File: src/rtl/infix_pkg.sv
// Shared definitions for the infix-to-postfix tokenizer.
// Contents: token width, ASCII operator codes, controller state encoding,
// operator precedence and operator classification helpers.
package infix_pkg;

  localparam int TOK_W = 8;

  localparam logic [TOK_W-1:0] CH_ADD = 8'h2B;  // '+'
  localparam logic [TOK_W-1:0] CH_SUB = 8'h2D;  // '-'
  localparam logic [TOK_W-1:0] CH_MUL = 8'h2A;  // '*'
  localparam logic [TOK_W-1:0] CH_DIV = 8'h2F;  // '/'
  localparam logic [TOK_W-1:0] CH_LP  = 8'h28;  // '('
  localparam logic [TOK_W-1:0] CH_RP  = 8'h29;  // ')'

  typedef enum logic [2:0] {
    ST_IDLE      = 3'd0,
    ST_POP_PREC  = 3'd1,
    ST_POP_PAREN = 3'd2,
    ST_DRAIN     = 3'd3,
    ST_ERROR     = 3'd4
  } state_t;

  // '(' maps to 0 so that it never qualifies for popping against any operator.
  function automatic logic [1:0] prec(input logic [TOK_W-1:0] op);
    case (op)
      CH_MUL, CH_DIV: prec = 2'd2;
      CH_ADD, CH_SUB: prec = 2'd1;
      default:        prec = 2'd0;
    endcase
  endfunction

  function automatic logic is_arith(input logic [TOK_W-1:0] op);
    case (op)
      CH_ADD, CH_SUB, CH_MUL, CH_DIV: is_arith = 1'b1;
      default:                        is_arith = 1'b0;
    endcase
  endfunction

endpackage

File: src/rtl/infix_tokenizer_shunt_if.sv
// Token-in / postfix-out bundle of the infix tokenizer.
// master: token producer (drives IN_*, observes everything else).
// slave : the tokenizer (consumes IN_*, drives BUSY, outputs, strobes, ERR).
interface infix_tokenizer_shunt_if;
  import infix_pkg::*;

  logic [TOK_W-1:0] IN_DATA;
  logic             IN_IS_OP;
  logic             IN_STB;
  logic             IN_END;
  logic             BUSY;
  logic [TOK_W-1:0] OUT_NUMBER;
  logic             NUMBER_STB;
  logic [TOK_W-1:0] OUT_SIGN;
  logic             SIGN_STB;
  logic             END_STB;
  logic             ERR;

  modport master (
    output IN_DATA, IN_IS_OP, IN_STB, IN_END,
    input  BUSY, OUT_NUMBER, NUMBER_STB, OUT_SIGN, SIGN_STB, END_STB, ERR
  );

  modport slave (
    input  IN_DATA, IN_IS_OP, IN_STB, IN_END,
    output BUSY, OUT_NUMBER, NUMBER_STB, OUT_SIGN, SIGN_STB, END_STB, ERR
  );

endinterface

File: src/rtl/op_stack.sv
// Operator LIFO, OP_DEPTH entries of TOK_W bits.
// Ports: CLK, RST (async active-low), push/push_data, pop, top (current top,
// valid when !empty, read in the same cycle as the pop), empty, full.
// Push into a full stack and pop from an empty stack are ignored; the
// controller never requests push and pop together.
module op_stack
  import infix_pkg::*;
#(
  parameter int OP_DEPTH = 16,
  parameter int PTR_W    = $clog2(OP_DEPTH + 1)
) (
  input  logic             CLK,
  input  logic             RST,
  input  logic             push,
  input  logic             pop,
  input  logic [TOK_W-1:0] push_data,
  output logic [TOK_W-1:0] top,
  output logic             empty,
  output logic             full
);

  localparam int IDX_W = (OP_DEPTH > 1) ? $clog2(OP_DEPTH) : 1;

  logic [TOK_W-1:0] mem_r [OP_DEPTH];
  logic [PTR_W-1:0] ptr_r;
  logic [IDX_W-1:0] wr_idx_s;
  logic [IDX_W-1:0] rd_idx_s;

  assign empty    = (ptr_r == '0);
  assign full     = (ptr_r == PTR_W'(OP_DEPTH));
  assign wr_idx_s = ptr_r[IDX_W-1:0];
  assign rd_idx_s = wr_idx_s - IDX_W'(1);

  // Stack pointer: counts entries, guarded so it never wraps.
  always_ff @(posedge CLK or negedge RST) begin
    if (!RST) begin
      ptr_r <= '0;
    end else if (push && !full) begin
      ptr_r <= ptr_r + PTR_W'(1);
    end else if (pop && !empty) begin
      ptr_r <= ptr_r - PTR_W'(1);
    end else begin
      ptr_r <= ptr_r;
    end
  end

  // Entry storage, written at the current pointer on push.
  always_ff @(posedge CLK or negedge RST) begin
    if (!RST) begin
      for (int i = 0; i < OP_DEPTH; i++) begin
        mem_r[i] <= '0;
      end
    end else if (push && !full) begin
      mem_r[wr_idx_s] <= push_data;
    end
  end

  // Top-of-stack read; forced to zero when there is nothing stored.
  always_comb begin
    if (empty) begin
      top = '0;
    end else begin
      top = mem_r[rd_idx_s];
    end
  end

endmodule

File: src/rtl/infix_tokenizer_shunt.sv
// Shunting-yard reorderer: infix tokens in, postfix numbers/operators out.
// Ports: CLK, RST (async active-low), bus (slave side of
// infix_tokenizer_shunt_if: IN_DATA/IN_IS_OP/IN_STB/IN_END in; BUSY,
// OUT_NUMBER/NUMBER_STB, OUT_SIGN/SIGN_STB, END_STB, ERR out, all registered).
// An END seen alone in IDLE performs the first drain step in that same cycle,
// so the first drained operator follows END with one cycle of latency.
module infix_tokenizer_shunt
  import infix_pkg::*;
#(
  parameter int OP_DEPTH = 16,
  parameter int PTR_W    = $clog2(OP_DEPTH + 1)
) (
  input logic                 CLK,
  input logic                 RST,
  infix_tokenizer_shunt_if.slave bus
);

  state_t           state_r, state_nx_s;
  logic [TOK_W-1:0] op_latch_r, op_latch_nx_s;
  logic             end_pend_r, end_pend_nx_s;

  logic             push_s, pop_s;
  logic [TOK_W-1:0] push_data_s;
  logic [TOK_W-1:0] top_s;
  logic             empty_s, full_s;

  logic             num_stb_s, sign_stb_s, end_stb_s;
  logic             qual_in_s, qual_latch_s;
  state_t           after_tok_s, resume_s;

  logic [TOK_W-1:0] out_number_r, out_sign_r;
  logic             number_stb_r, sign_stb_r, end_stb_r, busy_r, err_r;

  op_stack #(
    .OP_DEPTH (OP_DEPTH),
    .PTR_W    (PTR_W)
  ) u_stack (
    .CLK       (CLK),
    .RST       (RST),
    .push      (push_s),
    .pop       (pop_s),
    .push_data (push_data_s),
    .top       (top_s),
    .empty     (empty_s),
    .full      (full_s)
  );

  // "Top qualifies": non-empty, not a '(' barrier, and binds at least as tight.
  assign qual_in_s    = !empty_s && (top_s != CH_LP) && (prec(top_s) >= prec(bus.IN_DATA));
  assign qual_latch_s = !empty_s && (top_s != CH_LP) && (prec(top_s) >= prec(op_latch_r));

  // Where to go once a token finishes: straight into the drain if END came with it.
  assign after_tok_s = bus.IN_END ? ST_DRAIN : ST_IDLE;
  assign resume_s    = end_pend_r ? ST_DRAIN : ST_IDLE;

  // Next-state, stack control and strobe decisions.
  always_comb begin
    state_nx_s    = state_r;
    op_latch_nx_s = op_latch_r;
    end_pend_nx_s = end_pend_r;
    push_s        = 1'b0;
    pop_s         = 1'b0;
    push_data_s   = '0;
    num_stb_s     = 1'b0;
    sign_stb_s    = 1'b0;
    end_stb_s     = 1'b0;

    case (state_r)
      ST_IDLE: begin
        if (bus.IN_STB) begin
          if (!bus.IN_IS_OP) begin
            num_stb_s  = 1'b1;
            state_nx_s = after_tok_s;
          end else if (bus.IN_DATA == CH_LP) begin
            if (full_s) begin
              state_nx_s = ST_ERROR;
            end else begin
              push_s      = 1'b1;
              push_data_s = bus.IN_DATA;
              state_nx_s  = after_tok_s;
            end
          end else if (is_arith(bus.IN_DATA)) begin
            if (qual_in_s) begin
              pop_s         = 1'b1;
              sign_stb_s    = 1'b1;
              op_latch_nx_s = bus.IN_DATA;
              end_pend_nx_s = bus.IN_END;
              state_nx_s    = ST_POP_PREC;
            end else if (full_s) begin
              state_nx_s = ST_ERROR;
            end else begin
              push_s      = 1'b1;
              push_data_s = bus.IN_DATA;
              state_nx_s  = after_tok_s;
            end
          end else if (bus.IN_DATA == CH_RP) begin
            if (empty_s) begin
              state_nx_s = ST_ERROR;
            end else if (top_s == CH_LP) begin
              pop_s      = 1'b1;
              state_nx_s = after_tok_s;
            end else begin
              pop_s         = 1'b1;
              sign_stb_s    = 1'b1;
              end_pend_nx_s = bus.IN_END;
              state_nx_s    = ST_POP_PAREN;
            end
          end else begin
            state_nx_s = ST_ERROR;
          end
        end else if (bus.IN_END) begin
          // First drain step happens right away.
          if (empty_s) begin
            end_stb_s = 1'b1;
          end else if (top_s == CH_LP) begin
            state_nx_s = ST_ERROR;
          end else begin
            pop_s      = 1'b1;
            sign_stb_s = 1'b1;
            state_nx_s = ST_DRAIN;
          end
        end else begin
          state_nx_s = ST_IDLE;
        end
      end

      ST_POP_PREC: begin
        if (qual_latch_s) begin
          pop_s      = 1'b1;
          sign_stb_s = 1'b1;
        end else if (full_s) begin
          state_nx_s = ST_ERROR;
        end else begin
          push_s        = 1'b1;
          push_data_s   = op_latch_r;
          end_pend_nx_s = 1'b0;
          state_nx_s    = resume_s;
        end
      end

      ST_POP_PAREN: begin
        if (empty_s) begin
          state_nx_s = ST_ERROR;
        end else if (top_s == CH_LP) begin
          pop_s         = 1'b1;
          end_pend_nx_s = 1'b0;
          state_nx_s    = resume_s;
        end else begin
          pop_s      = 1'b1;
          sign_stb_s = 1'b1;
        end
      end

      ST_DRAIN: begin
        if (empty_s) begin
          end_stb_s  = 1'b1;
          state_nx_s = ST_IDLE;
        end else if (top_s == CH_LP) begin
          state_nx_s = ST_ERROR;
        end else begin
          pop_s      = 1'b1;
          sign_stb_s = 1'b1;
        end
      end

      ST_ERROR: begin
        state_nx_s = ST_ERROR;
      end

      default: begin
        state_nx_s = ST_ERROR;
      end
    endcase
  end

  // Controller state and registered outputs; data outputs hold between strobes.
  always_ff @(posedge CLK or negedge RST) begin
    if (!RST) begin
      state_r      <= ST_IDLE;
      op_latch_r   <= '0;
      end_pend_r   <= 1'b0;
      out_number_r <= '0;
      out_sign_r   <= '0;
      number_stb_r <= 1'b0;
      sign_stb_r   <= 1'b0;
      end_stb_r    <= 1'b0;
      busy_r       <= 1'b0;
      err_r        <= 1'b0;
    end else begin
      state_r      <= state_nx_s;
      op_latch_r   <= op_latch_nx_s;
      end_pend_r   <= end_pend_nx_s;
      number_stb_r <= num_stb_s;
      sign_stb_r   <= sign_stb_s;
      end_stb_r    <= end_stb_s;
      busy_r       <= (state_nx_s != ST_IDLE);
      err_r        <= (state_nx_s == ST_ERROR);
      if (num_stb_s) begin
        out_number_r <= bus.IN_DATA;
      end
      if (sign_stb_s) begin
        out_sign_r <= top_s;
      end
    end
  end

  assign bus.OUT_NUMBER = out_number_r;
  assign bus.NUMBER_STB = number_stb_r;
  assign bus.OUT_SIGN   = out_sign_r;
  assign bus.SIGN_STB   = sign_stb_r;
  assign bus.END_STB    = end_stb_r;
  assign bus.BUSY       = busy_r;
  assign bus.ERR        = err_r;

endmodule

File: src/flat_wrapper.sv
// flat-port wrapper written by rule: the top's interface ports become plain ports
module infix_tokenizer_shunt_flat import infix_pkg::*;
#(
  parameter int OP_DEPTH = 16,
  parameter int PTR_W    = $clog2(OP_DEPTH + 1)
)
  (CLK, RST, bus_IN_DATA, bus_IN_IS_OP, bus_IN_STB, bus_IN_END, bus_BUSY, bus_OUT_NUMBER, bus_NUMBER_STB, bus_OUT_SIGN, bus_SIGN_STB, bus_END_STB, bus_ERR);
  infix_tokenizer_shunt_if bus_i ();
  input logic CLK;
  input logic RST;
  input wire logic [$bits(bus_i.IN_DATA)-1:0] bus_IN_DATA;
  input wire logic [$bits(bus_i.IN_IS_OP)-1:0] bus_IN_IS_OP;
  input wire logic [$bits(bus_i.IN_STB)-1:0] bus_IN_STB;
  input wire logic [$bits(bus_i.IN_END)-1:0] bus_IN_END;
  output wire logic [$bits(bus_i.BUSY)-1:0] bus_BUSY;
  output wire logic [$bits(bus_i.OUT_NUMBER)-1:0] bus_OUT_NUMBER;
  output wire logic [$bits(bus_i.NUMBER_STB)-1:0] bus_NUMBER_STB;
  output wire logic [$bits(bus_i.OUT_SIGN)-1:0] bus_OUT_SIGN;
  output wire logic [$bits(bus_i.SIGN_STB)-1:0] bus_SIGN_STB;
  output wire logic [$bits(bus_i.END_STB)-1:0] bus_END_STB;
  output wire logic [$bits(bus_i.ERR)-1:0] bus_ERR;
  assign bus_i.IN_DATA = bus_IN_DATA;
  assign bus_i.IN_IS_OP = bus_IN_IS_OP;
  assign bus_i.IN_STB = bus_IN_STB;
  assign bus_i.IN_END = bus_IN_END;
  assign bus_BUSY = bus_i.BUSY;
  assign bus_OUT_NUMBER = bus_i.OUT_NUMBER;
  assign bus_NUMBER_STB = bus_i.NUMBER_STB;
  assign bus_OUT_SIGN = bus_i.OUT_SIGN;
  assign bus_SIGN_STB = bus_i.SIGN_STB;
  assign bus_END_STB = bus_i.END_STB;
  assign bus_ERR = bus_i.ERR;
  infix_tokenizer_shunt #(.OP_DEPTH(OP_DEPTH), .PTR_W(PTR_W)) u_core (.CLK(CLK), .RST(RST), .bus(bus_i));
endmodule
File: config.mk
export PLATFORM = ihp-sg13g2
export DESIGN_NAME = infix_tokenizer_shunt_flat
export DESIGN_NICKNAME = d
export VERILOG_FILES = /design/src/rtl/infix_pkg.sv /design/src/rtl/infix_tokenizer_shunt_if.sv /design/src/rtl/op_stack.sv /design/src/rtl/infix_tokenizer_shunt.sv /design/src/flat_wrapper.sv
export SDC_FILE = /design/constraint.sdc
export NUM_CORES = 1
export LEC_CHECK = 0
export BUFFER_PORTS_ARGS = -buffer_cell sg13g2_buf_2
export CAP_MARGIN = 20
export CORE_MARGIN = 20
export CORE_UTILIZATION = 45
export DETAILED_ROUTE_END_ITERATION = 10
export SLEW_MARGIN = 0
export SYNTH_ARGS = -nofsm -noshare
export SYNTH_HDL_FRONTEND = slang
export SYNTH_HIERARCHICAL = 1
export SYNTH_SLANG_ARGS = --single-unit
export TNS_END_PERCENT = 1
File: constraint.sdc
create_clock -name CLK -period 8.1 [get_ports CLK]
set_input_delay 0.81 -clock CLK [delete_from_list [all_inputs] [get_ports CLK]]
set_output_delay 0.81 -clock CLK [all_outputs]
set_load 0.01 [all_outputs]
# After elaboration in Yosys (flattened, before gate mapping)
# Cells that the tools add are included.
dict set report word_totals {
  register_bits 166
  latch_bits 0
  ram_bits 0
  rom_bits 0
  inputBits 13
  output_inout_bits 21
  elab_cells 186
  n_memories 0
}
dict set report classes {
  add_sub_neg 3
  mul 0
  n_div 0
  magnitude_cmp 5
  n_eq_ne 32
  n_shift 0
  mux 93
  n_bitwise 3
  n_reduce_logical 23
}
# operator count
set op_table {}
lappend op_table {{128-bit bitwise mux} 1}
lappend op_table {{8-bit by 6-bit equality test with 1-bit output, second input constant} 15}
lappend op_table {{8-bit 2-to-1 mux} 12}
lappend op_table {{3-bit 2-to-1 mux} 18}
lappend op_table {{1-bit 2-to-1 mux} 46}
lappend op_table {{8-bit binary-select mux with 4-bit select} 1}
lappend op_table {{8-bit demux with 4-bit select} 1}
lappend op_table {{8-bit one-hot mux with 2 select lines} 1}
lappend op_table {{2-bit OR reduction} 7}
lappend op_table {{2-bit inequality test, second input constant} 6}
lappend op_table {{2-bit one-hot mux with 2 select lines} 3}
lappend op_table {{3-bit one-hot mux with 4 select lines} 1}
lappend op_table {{12-bit AND reduction} 1}
lappend op_table {{5-bit >= comparator, second input constant} 2}
lappend op_table {{5-bit 2-to-1 mux} 2}
lappend op_table {{4-bit NOT with 5-bit output} 2}
lappend op_table {{8-bit by 6-bit inequality test with 1-bit output, second input constant} 1}
lappend op_table {{3-bit by 2-bit equality test with 1-bit output, second input constant} 2}
lappend op_table {{1-bit logical AND} 6}
lappend op_table {{3-bit by 2-bit inequality test with 1-bit output, second input constant} 2}
lappend op_table {{1-bit one-hot mux with 3 select lines} 2}
lappend op_table {{6-bit AND reduction} 1}
lappend op_table {{3-bit nonzero test} 2}
lappend op_table {{5-bit by 1-bit adder with 5-bit output, second input constant} 1}
lappend op_table {{other kinds (19)} 23}

# Logic depth before layout (Yosys ltp)
# Gate-level depths: netlist of the first run.
dict set report depth {
  ltp_word 20
  depth_mapped 21
}

# Modules after synthesis
# The synthesis of the first run kept the hierarchy.
# mod n_inst cells_each area_each_um2 seq_area_each_um2
set by_module_without_submodules {}
lappend by_module_without_submodules {op_stack 1 466 11918.6 6515.5}
lappend by_module_without_submodules {infix_tokenizer_shunt 1 195 3298.4 1567.6}

# Worst setup path after synthesis of the first run
# OpenSTA, ideal clock, no wires.
dict set report synth_path {
  path_kind {register -> register}
  start {reg u_core.u_stack.ptr_r[1]}
  end {reg u_core/u_stack/mem_r[10] (netlist name)}
  setup_time_ps 122
  arrival_ps 2497
  required_ps 7978
  path_slack_ps 5481
  stages_incl_launch_ff 18
  path_cell_list {dfrbpq_1 > buf_8 > buf_4 > mux4_1 > and2_1 > o21ai_1 > o21ai_1 > nor3_2 > nand4_1 > nand2_2 > nor2_1 > nor3_2 > nand2b_1 > buf_4 > nand3_1 > nor2_1 > buf_4 > mux2_1}
}
dict set report synth_between {
  elab_chain_cells 18
  elab_cells_between_ends 48
  classes_between {add/sub: 1; order compare: 4; eq/ne: 6; mux: 25; bitwise: 2; reduce/logical: 10}
}
# item line
set synth_lines {}
lappend synth_lines {{start: declaration} op_stack.sv:25} ;# logic [PTR_W-1:0] ptr_r;
lappend synth_lines {{start signal: assignment} op_stack.sv:39} ;# ptr_r <= ptr_r + PTR_W'(1);
lappend synth_lines {{start signal: assignment} op_stack.sv:41} ;# ptr_r <= ptr_r - PTR_W'(1);
lappend synth_lines {{start signal: assignment} op_stack.sv:43} ;# ptr_r <= ptr_r;
lappend synth_lines {{4-bit by 1-bit subtractor with 4-bit output} op_stack.sv:32} ;# assign rd_idx_s = wr_idx_s - IDX_W'(1);
lappend synth_lines {{4-bit NOT with 5-bit output (implied by the code)} op_stack.sv:63} ;# top = mem_r[rd_idx_s];
lappend synth_lines {{8-bit binary-select mux with 4-bit select} op_stack.sv:63}
lappend synth_lines {{8-bit 2-to-1 mux (implied by the code) (2 in a row)} op_stack.sv:63}
lappend synth_lines {{8-bit 2-to-1 mux *} op_stack.sv:60} ;# if (empty) begin
lappend synth_lines {{net u_core.top_s[0]} infix_tokenizer_shunt.sv:24} ;# logic [TOK_W-1:0] top_s;
lappend synth_lines {{8-bit by 6-bit equality test with 1-bit output} infix_pkg.sv:25} ;# case (op)
lappend synth_lines {{2-bit OR reduction} infix_pkg.sv:25}
lappend synth_lines {{[... 3 more ...]} n/a}
lappend synth_lines {{1-bit 2-to-1 mux} infix_tokenizer_shunt.sv:83} ;# if (qual_in_s) begin
lappend synth_lines {{1-bit 2-to-1 mux} infix_tokenizer_shunt.sv:82} ;# end else if (is_arith(bus.IN_DATA)) begin
lappend synth_lines {{1-bit 2-to-1 mux} infix_tokenizer_shunt.sv:74} ;# end else if (bus.IN_DATA == CH_LP) begin
lappend synth_lines {{1-bit 2-to-1 mux} infix_tokenizer_shunt.sv:71} ;# if (!bus.IN_IS_OP) begin
lappend synth_lines {{1-bit 2-to-1 mux} infix_tokenizer_shunt.sv:70} ;# if (bus.IN_STB) begin
lappend synth_lines {{1-bit one-hot mux with 2 select lines *} infix_tokenizer_shunt.sv:68} ;# case (state_r)
lappend synth_lines {{net u_core.push_s} infix_tokenizer_shunt.sv:22} ;# logic push_s, pop_s;
lappend synth_lines {{1-bit logical AND *} op_stack.sv:53} ;# end else if (push && !full) begin
lappend synth_lines {{end signal: indexed assignment} op_stack.sv:54} ;# mem_r[wr_idx_s] <= push_data;
lappend synth_lines {{end: declaration} op_stack.sv:24} ;# logic [TOK_W-1:0] mem_r [OP_DEPTH];
# The timed path passes the listed nets; every way through them passes the cells marked *. The select of a mux whose other input is x is not followed.
# A chain may end at the register's enable or synchronous reset.

# Worst setup path in the final report of the first run
dict set report layout_path {
  start {reg u_core.u_stack.ptr_r[0]}
  end {reg u_core/u_stack/mem_r[96] (netlist name)}
}
# The elaborated chain is that of the path after synthesis.

==> results.toml, run 1 <==
[run_status]
status = "finished with violations"
violations = "max-fanout violations"

[setup_path]
cp.buffers_inverters = 5
crit_path_frequent_cell = "buf_1"
end_kind = "flip-flop"
crit_family = "simple AND/OR/NAND/NOR gates"
cpPeakStageDelay_ns = 0.50
crit_chain = "buf_1 -> buf_1 -> buf_1 -> buf_1 -> buf_1 -> mux4_1 -> mux2_1 -> nand2_1 -> o21ai_1 -> nor2_2 -> nand4_1 -> nand2_2 -> nor2_1 -> nor3_2 -> nand2b_1 -> nand3_1 -> nor2_1 -> mux2_1"
startpoint_type = "flip-flop"
cp_slowest_cell = "nor2_1"
cp.required_ns = 8.35
cp.arrival_ns = 4.40
path_class = "reg -> reg"
cp_max_fo = 8

[clock_tree]
ctsResizeCount = 0
clk_latency_ns = 0.37
root_buffer = "buf_8"
post-cts-setup-buffers = 0
holdBufCountCts = 0
cts.sinks = 165
htreeDepth = 5
cts_tree = "built"
cts.reportedPaths.clkPinSlew_ns = 0.03
cts_buffers = 49
ctsLongestPathBuffers = 3

[global_routing]
grt_pass1_wl_um = 41040
grt-ovfl-total = 0
grt_usage_pct = 6.983
grt_max_degree = 17
antenna_found_initial = 0
grt_pass1_vias = 5841

[sta]
rsz0062_at_grt = "false"
slew-limit-headroom_pct = 68.33
setup_viol = 0
setup_slack_ns = 3.948
hold_violations = 0
finalCritPeriodShare_pct = 51.26
whs_ns = 0.2870
fmax_mhz = 240.8
fin_crit_ns = 4.152
tns_ns = 0
drv_slew = 0
drv_fanout = 1
finalClockSkew_ns = 0.009673
worst_slew_pin_slew_ns = 0.7941

[min_path]
hp-class = "reg -> reg"

[final_layout]
drive_above_1_share_pct = 12.88
layout-area-overhead-vs-synth_pct = 10.12
nets = 771
regArea_um2 = 8083
multi_input_area_um2 = 6236
fill_cells = 1716
postLayoutCoreUtil_pct = 51.44
diodes = 0

[power]
cellLeakagePower_nw = 1103
power_mw = 2.323
power_density_nw_per_um2 = 138.6
irDropWorstVdd_mv = 2.362

[synth]
ys_dominant_reg_cell = "dfrbpq_1"
yosysMostFrequentCell = "dfrbpq_1"
synth_cells = 661
synth.top_cell.area_share_pct = 53.12
synth.distinct_cells = 37
synth_area_um2 = 15220
ys_ff_latch = 165
seq_area_frac_synth_pct = 53.12
synth_nets = 674
avgSynthCellArea_um2 = 23.02
synth_common_cells = "dfrbpq_1, mux2_1, nand2_1, nor2_1"
yosys_warnings = 5
ys_top_cells_by_area = "dfrbpq_1, mux2_1, mux4_1, buf_4, o21ai_1"
synth_area_leader_cell = "dfrbpq_1"

[drt]
antenna_left = 0
drt_iter0_drc = 285
finalWirelength_um = 26250
vias = 5425
first_pass_iters = 4
drc = 0
wl_per_cell_um = 34.49
vias_per_cell = 7.129

[floorplanning]
start_util_pct = 46.71
fp-row-count = 47
tap_cells = 0
die_w_um = 223.9
coreArea_um2 = 32580
io_pins = 34
die_y_um = 223.9
die_area_um2 = 50130

[job]
drv_cap = 0

[placed_design]
hpwl_um = 19350
pre_cts_slack_ns = 3.975
io_buffer_count = 33
gp_congestion = 0.5077
-- cell type report --
type	count	area share, %
multi-input combinational	422	37.21
clock buffer	49	8.976
timing repair buffer	104	4.861
inverter	16	0.5522
sequential	165	48.24
clock inverter	5	0.1624
-- stage by stage --
step,cell area (µm²),cells
6_report,16760,761
5_1_grt,16760,761
4_1_cts,16760,761
3_5_place_dp,15230,707
3_3_place_gp,15230,707
2_1_floorplan,15220,661
-- cells in the final DEF, fill, tap and decap left out, types with 3 or more instances in the layout --
master,n
a21o_1,3
a21oi_1,22
a221oi_1,4
a22oi_1,11
and2_1,12
buf_1,71
buf_16,16
buf_2,33
buf_8,33
dfrbpq_1,165
inv_1,20
mux2_1,158
mux4_1,29
nand2_1,31
nand2_2,5
nand2b_1,8
nand3_1,11
nand3b_1,7
nand4_1,9
nor2_1,30
nor2b_1,14
nor3_1,11
nor3_2,6
o21ai_1,29
or3_1,3
or4_1,3
xnor2_1,4
-- registers in the layout, summed over array words and instances, names as in the netlist --
register,flops
u_core/bus.SIGN_STB,1
u_core/u_stack/ptr_r,5
u_core/bus.END_STB,1
u_core/op_latch_r,8
u_core/state_r,2
u_core/bus.OUT_SIGN,8
u_core/bus.OUT_NUMBER,8
u_core/bus.NUMBER_STB,1
u_core/bus.BUSY,1
u_core/bus.ERR,1
u_core/end_pend_r,1
u_core/u_stack/mem_r,128
-- logic make-up (layout without fill, tap and decap cells) --
logic type / after synthesis / in the layout / synth area share [%]
compound gates: 69 / 69 / 4.457
xor+xnor: 5 / 5 / 0.4769
buf+inv: 74 / 174 / 5.902
flops: 165 / 165 / 53.12
mux: 187 / 187 / 26.10
simple gates: 161 / 161 / 9.944
-- worst register-to-register path, delay by kind of cell, from the launching register on --
family | cells | stage delay (ns)
buf+inv | 5 | 1.15
compound gates | 1 | 0.09
flops | 1 | 0.23
simple gates | 9 | 1.82
mux | 3 | 0.74
-- per-layer routing --
| layer | track usage [%] | vias to the layer above | wire length (µm) |
|---|---|---|---|
| Metal2 | 16.65 | 2584 | 13430 |
| Metal4 | 0 | 0 | 513 |
| Metal3 | 11.78 | 106 | 12310 |
| Metal1 | - | 2735 | - |
| Metal5 | 0 | - | 0 |
-- worst paths after layout --
| path | startpoint | end | slack, ns | cells after the start |
|---|---|---|---|---|
| max reg2reg | u_core/u_stack/ptr_r[0]$_DFFE_PN0P_ | u_core/u_stack/mem_r[96]$_DFFE_PN0P_ | 3.95 | 18 |
| min | u_core/op_latch_r[4]$_DFFE_PN0P_ | u_core/op_latch_r[4]$_DFFE_PN0P_ | 0.29 | 1 |
| max | u_core/u_stack/ptr_r[0]$_DFFE_PN0P_ | u_core/u_stack/mem_r[96]$_DFFE_PN0P_ | 3.95 | 18 |
| max in group asynchronous | RST | u_core/u_stack/mem_r[28]$_DFFE_PN0P_ | 6.45 | 5 |
| min reg2reg | u_core/op_latch_r[4]$_DFFE_PN0P_ | u_core/op_latch_r[4]$_DFFE_PN0P_ | 0.29 | 1 |
| min in group asynchronous | RST | u_core/op_latch_r[5]$_DFFE_PN0P_ | 0.64 | 1 |
-- report_power, final --
group / internal (mW) / switching, mW / total, mW
Combinational: 0.185 / 0.141 / 0.327
Clock: 0.587 / 0.264 / 0.852
Sequential: 1.14 / 0.00946 / 1.14
Power figures use the tool's default switching activity.
==> run 2: changes to the inputs <==
==> constraint.sdc (replaced) <==
create_clock -name CLK -period 3.9 [get_ports CLK]
set_input_delay 0.39 -clock CLK [delete_from_list [all_inputs] [get_ports CLK]]
set_output_delay 0.39 -clock CLK [all_outputs]
set_load 0.01 [all_outputs]
==> results.toml, run 2 (same netlist as run 1, synthesis figures left out) <==
[final_layout]
postLayoutCoreUtil_pct = 51.71
layout-area-overhead-vs-synth_pct = 10.70
layout_common_cells = "dfrbpq_1, mux2_1, buf_1, buf_2, buf_8"
diodes = 0
nets = 781
top_register = "u_core/u_stack/mem_r"
fill_cells = 1696
largest_register_ffs = 128
drive_above_1_share_pct = 13.62
multi_input_area_um2 = 6242
regArea_um2 = 8083
final_common_cell = "dfrbpq_1"

[sta]
rsz0062_at_grt = "false"
setup_viol = 0
drv_slew = 0
tns_ns = 0
fin_crit_ns = 3.544
worst_slew_pin_slew_ns = 0.5073
finalCritPeriodShare_pct = 90.88
fmax_mhz = 282.1
drv_fanout = 1
slew-limit-headroom_pct = 79.77
finalClockSkew_ns = 0.02842
hold_violations = 0
whs_ns = 0.2074

[global_routing]
use_metal4_pct = 0.1650
grt_pass1_wl_um = 41870
grt_util_metal2_pct = 17.23
grt_max_degree = 17
grt_pass1_vias = 6049
grt_usage_pct = 7.173
use_metal3_pct = 11.87
antenna_found_initial = 0
grt-ovfl-total = 0
grt_busiest_layer = "Metal2"

[placed_design]
io_buffer_count = 33
hpwl_um = 19650
gp_congestion = 0.5105

[setup_path]
critPathLaunch = "u_core/u_stack/ptr_r[2]$_DFFE_PN0P_"
cp.arrival_ns = 3.79
end_kind = "flip-flop"
cp_max_fo = 8
cp_slowest_cell = "nor3_2"
rr_startpoint = "u_core/u_stack/ptr_r[2]$_DFFE_PN0P_"
startpoint_type = "flip-flop"
path_class = "reg -> reg"
crit_family = "simple AND/OR/NAND/NOR gates"
cp.buffers_inverters = 2
crit_chain = "buf_1 -> or3_1 -> nand2_1 -> buf_1 -> nor2b_1 -> a21oi_1 -> o21ai_1 -> nand2b_1 -> and4_1 -> a221oi_1 -> nor2_1 -> nor3_2 -> nand2b_1 -> nand3_1 -> nor3_2 -> mux2_1"
cp.required_ns = 4.14
cpPeakStageDelay_ns = 0.46

[floorplanning]
tap_cells = 0
start_util_pct = 46.71
die_area_um2 = 50130
fp-row-count = 47
io_pins = 34
die_y_um = 223.9
coreArea_um2 = 32580
die_w_um = 223.9

[drt]
vias_per_cell = 7.195
drc = 0
vias = 5547
antenna_left = 0
finalWirelength_um = 26780
wl_metal3_um = 12400
drt_iter0_drc = 295
metal4WireLength_um = 600
metal2_length_um = 13780
wl_per_cell_um = 34.73
first_pass_iters = 4

[clock_tree]
root_buffer = "buf_8"
cts_tree = "built"
htreeDepth = 5
ctsResizeCount = 0
post-cts-setup-buffers = 0
ctsLongestPathBuffers = 3
cts_buffers = 49
cts.sinks = 165
cts.reportedPaths.clkPinSlew_ns = 0.02
holdBufCountCts = 0
clk_latency_ns = 0.39

[job]
drv_cap = 0

[run_status]
status = "finished with violations"
violations = "max-fanout violations"

[power]
irDropWorstVdd_mv = 2.889
power_density_nw_per_um2 = 287.6
cellLeakagePower_nw = 1103

[min_path]
hp-class = "in -> reg"
hp-start = "bus_IN_DATA[7]"
==> run 2: cell count changes in the layout (fill, tap and decap cells not counted) <==
cell / delta
buf_1: +5
and2_2: +1
and2_1: -1
nor2_2: +1
buf_2: +5
nor2_1: -1
==> run 2: worst paths after layout <==
kind                                                               to  slack, ns  cells after the start
worst max-delay path            u_core/u_stack/mem_r[106]$_DFFE_PN0P_       0.36                     16
worst min-delay path             u_core/bus.OUT_NUMBER[7]$_DFFE_PN0P_       0.21                      2
worst max register to register  u_core/u_stack/mem_r[106]$_DFFE_PN0P_       0.36                     16
worst min register to register   u_core/bus.OUT_NUMBER[0]$_DFFE_PN0P_       0.29                      2
max in group asynchronous        u_core/u_stack/mem_r[45]$_DFFE_PN0P_       2.51                      6
min in group asynchronous        u_core/u_stack/mem_r[65]$_DFFE_PN0P_       0.27                      1
==> run 2: power breakdown <==
| part | internal [mW] | switching, mW |
|---|---|---|
| sequential | 2.36 | 0.0236 |
| clock | 1.22 | 0.553 |
| combinational | 0.387 | 0.302 |
==> run 2: worst register-to-register path, delay by kind of cell (launching register included) <==
| kind | cells | stage delay [ns] |
|---|---|---|
| AOI/OAI and AO/OA | 3 | 0.78 |
| muxes | 1 | 0.27 |
| DFF | 1 | 0.25 |
| and+or+nand+nor | 10 | 1.72 |
| buffers and inverters | 2 | 0.38 |
==> run 2: metal layers <==
layer	part of all wire [%]	up-vias
Metal5	0	-
Metal4	2.2	0
Metal3	46	105
Metal2	51	2685
Metal1	-	2757
==> run 2: layout make-up <==
cell class | count | share of cell area, %
clock buffers | 49 | 8.929
clock inverters | 5 | 0.1616
inverters | 16 | 0.5493
multi-input cells | 422 | 37.05
flip-flops and latches | 165 | 47.99
repair buffers | 114 | 5.321
==> run 2: metrics by stage <==
step	power, mW	cells	cell area [µm²]	setup slack (ns)
2_1_floorplan	3.020	661	15220	1.281
3_3_place_gp	3.073	717	15300	0.4265
3_5_place_dp	3.083	717	15300	0.3270
4_1_cts	4.850	771	16840	0.2919
5_1_grt	4.973	771	16840	0.01749
6_report	4.845	771	16840	0.3558
==> run 3: changes to the inputs <==
--- a/config.mk
+++ b/config.mk
@@ -6,13 +6,12 @@
 export NUM_CORES = 1
 export LEC_CHECK = 0
 export BUFFER_PORTS_ARGS = -buffer_cell sg13g2_buf_2
-export CAP_MARGIN = 20
+export CAP_MARGIN = 5
 export CORE_MARGIN = 20
 export CORE_UTILIZATION = 45
 export DETAILED_ROUTE_END_ITERATION = 10
 export SLEW_MARGIN = 0
 export SYNTH_ARGS = -nofsm -noshare
 export SYNTH_HDL_FRONTEND = slang
-export SYNTH_HIERARCHICAL = 1
 export SYNTH_SLANG_ARGS = --single-unit
 export TNS_END_PERCENT = 1
==> results.toml, run 3 <==
[setup_path]
cp.required_ns = 4.15
r2r_slack_ns = 0.52
startpoint_type = "flip-flop"
end_kind = "flip-flop"
cp.arrival_ns = 3.63
path_class = "reg -> reg"
cp_max_fo = 8

[sta]
drv_fanout = 1
finalClockSkew_ns = 0.01151
tns_ns = 0
hold_violations = 0
finalCritPeriodShare_pct = 86.57
fin_crit_ns = 3.376
slew-limit-headroom_pct = 76.43
worst_slew_pin_slew_ns = 0.5910
setup_viol = 0
fmax_mhz = 296.2
rsz0062_at_grt = "false"
drv_slew = 0

[clock_tree]
ctsLongestPathBuffers = 3
cts.reportedPaths.clkPinSlew_ns = 0.03
root_buffer = "buf_8"
cts_tree = "built"
cts.sinks = 165
htreeDepth = 5
clk_latency_ns = 0.38
ctsResizeCount = 0
holdBufCountCts = 0
post-cts-setup-buffers = 0
cts_buffers = 49

[run_status]
status = "finished with violations"
violations = "max-fanout violations"

[synth]
synth_cells = 771
ys_ff_latch = 165
synth_nets = 784
seq_area_frac_synth_pct = 50.86
synth.distinct_cells = 35
yosys_warnings = 1
avgSynthCellArea_um2 = 20.61
synth_area_leader_cell = "dfrbpq_1"
synth_common_cells = "dfrbpq_1, mux2_1, o21ai_1, nand2_1, buf_1"
ys_dominant_reg_cell = "dfrbpq_1"
ys_top_cells_by_area = "dfrbpq_1, mux2_1, o21ai_1, mux4_1, nand2_1"
synth_area_um2 = 15890
synth.top_cell.area_share_pct = 50.86

[power]
pwr-share-comb_pct = 1.0
p_clk_share_pct = 43.5
irDropWorstVdd_mv = 4.697
cellLeakagePower_nw = 1205
p_int_mw = 3.490
power_mw = 4.071
seqPwrFrac_pct = 55.5
power_density_nw_per_um2 = 235.5
p_sw_share_pct = 14.25
netSwitchingPower_uw = 580.2

[min_path]
hp-class = "in -> reg"

[floorplanning]
io_pins = 34
tap_cells = 0
die_y_um = 227.9
start_util_pct = 45.72
die_w_um = 227.9
coreArea_um2 = 34760
fp-row-count = 49
die_area_um2 = 51950

[final_layout]
layout-area-overhead-vs-synth_pct = 8.756
diodes = 0
largest_register_ffs = 128
layout_common_cells = "mux2_1, dfrbpq_1, buf_1, o21ai_1, nand2_1"
drive_above_1_share_pct = 11.88
nets = 877
top_register = "u_core.u_stack.mem_r"

[drt]
drt_iter0_drc = 436
antenna_left = 0
drc = 0
vias = 6287
finalWirelength_um = 30870
vias_per_cell = 7.251
wl_per_cell_um = 35.61
first_pass_iters = 4

[job]
drv_cap = 0

[global_routing]
grt_usage_pct = 8.041
grt_pass1_vias = 6645
antenna_found_initial = 0
grt_pass1_wl_um = 48060
grt_max_degree = 17
grt-ovfl-total = 0

[placed_design]
io_buffer_count = 33
hpwl_um = 23170
gp_congestion = 0.4702
-- run 3: worst max-delay path, cell delays in order, from the launching register on --
cell and delay, ns:
dfrbpq_1 0.25, buf_2 0.18, buf_1 0.18, buf_1 0.17, buf_1 0.16, mux4_1 0.21
nand2_1 0.07, a21oi_1 0.12, a21o_1 0.18, nand3_1 0.24, nor3_2 0.21, nor2_2 0.16
a221oi_1 0.35, and2_2 0.25, buf_1 0.16, buf_1 0.21, mux2_1 0.14
-- run 3: path summary, 6_finish.rpt --
kind,startpoint,end,depth (start not counted)
min reg2reg,u_core.bus.OUT_NUMBER[7]$_DFFE_PN0P_,u_core.bus.OUT_NUMBER[7]$_DFFE_PN0P_,2
max in group asynchronous,RST,u_core.bus.OUT_SIGN[2]$_DFFE_PN0P_,6
min,bus_IN_DATA[7],u_core.bus.OUT_NUMBER[7]$_DFFE_PN0P_,3
max,u_core.u_stack.ptr_r[1]$_DFFE_PN0P_,u_core.u_stack.mem_r[103]$_DFFE_PN0P_,16
min in group asynchronous,RST,u_core.u_stack.mem_r[109]$_DFFE_PN0P_,1
max reg2reg,u_core.u_stack.ptr_r[1]$_DFFE_PN0P_,u_core.u_stack.mem_r[103]$_DFFE_PN0P_,16
-- run 3: final cells by class --
class / count / area (µm²)
inverter: 19 / 103.4
multi-input combinational: 507 / 6621
clock buffer: 49 / 1504
sequential: 165 / 8083
clock inverter: 5 / 27.22
fill: 1913 / 17480
timing repair buffer: 122 / 947.1
-- run 3: logic make-up after synthesis --
group                  share of synthesized area (%)
XOR/XNOR                                      0.7306
flip-flops                                     50.86
multiplexers                                   21.23
AO/OA/AOI/OAI                                  9.207
AND/OR/NAND/NOR                                10.48
buffers and inverters                          7.489
-- run 3: per-layer routing --
metal,global-route usage [%],wire [µm]
Metal2,19.37,15090
Metal3,13.15,14200
Metal4,0.3401,1573
Metal5,0,4
-- run 3: power groups by stage --
stage / sequential (mW) / combinational (mW) / clock (mW)
floorplan: 2.28 / 0.00576 / 0
global placement: 2.28 / 0.0386 / 0
detailed placement: 2.28 / 0.0401 / 0
CTS: 2.26 / 0.0404 / 1.78
global route: 2.26 / 0.0441 / 1.86
finish: 2.26 / 0.0401 / 1.77
-- run 3: through the flow --
stage	instances	utilization [%]	setup slack (ns)	cell area (µm²)	hold slack, ns
2_1_floorplan	771	-	1.623	15890	0.2659
3_3_place_gp	813	45.32	0.6067	15750	0.2717
3_5_place_dp	813	45.32	0.5270	15750	0.2758
4_1_cts	867	49.73	0.4920	17290	0.1972
5_1_grt	867	49.73	0.2432	17290	0.1990
6_report	867	49.73	0.5236	17290	0.2133
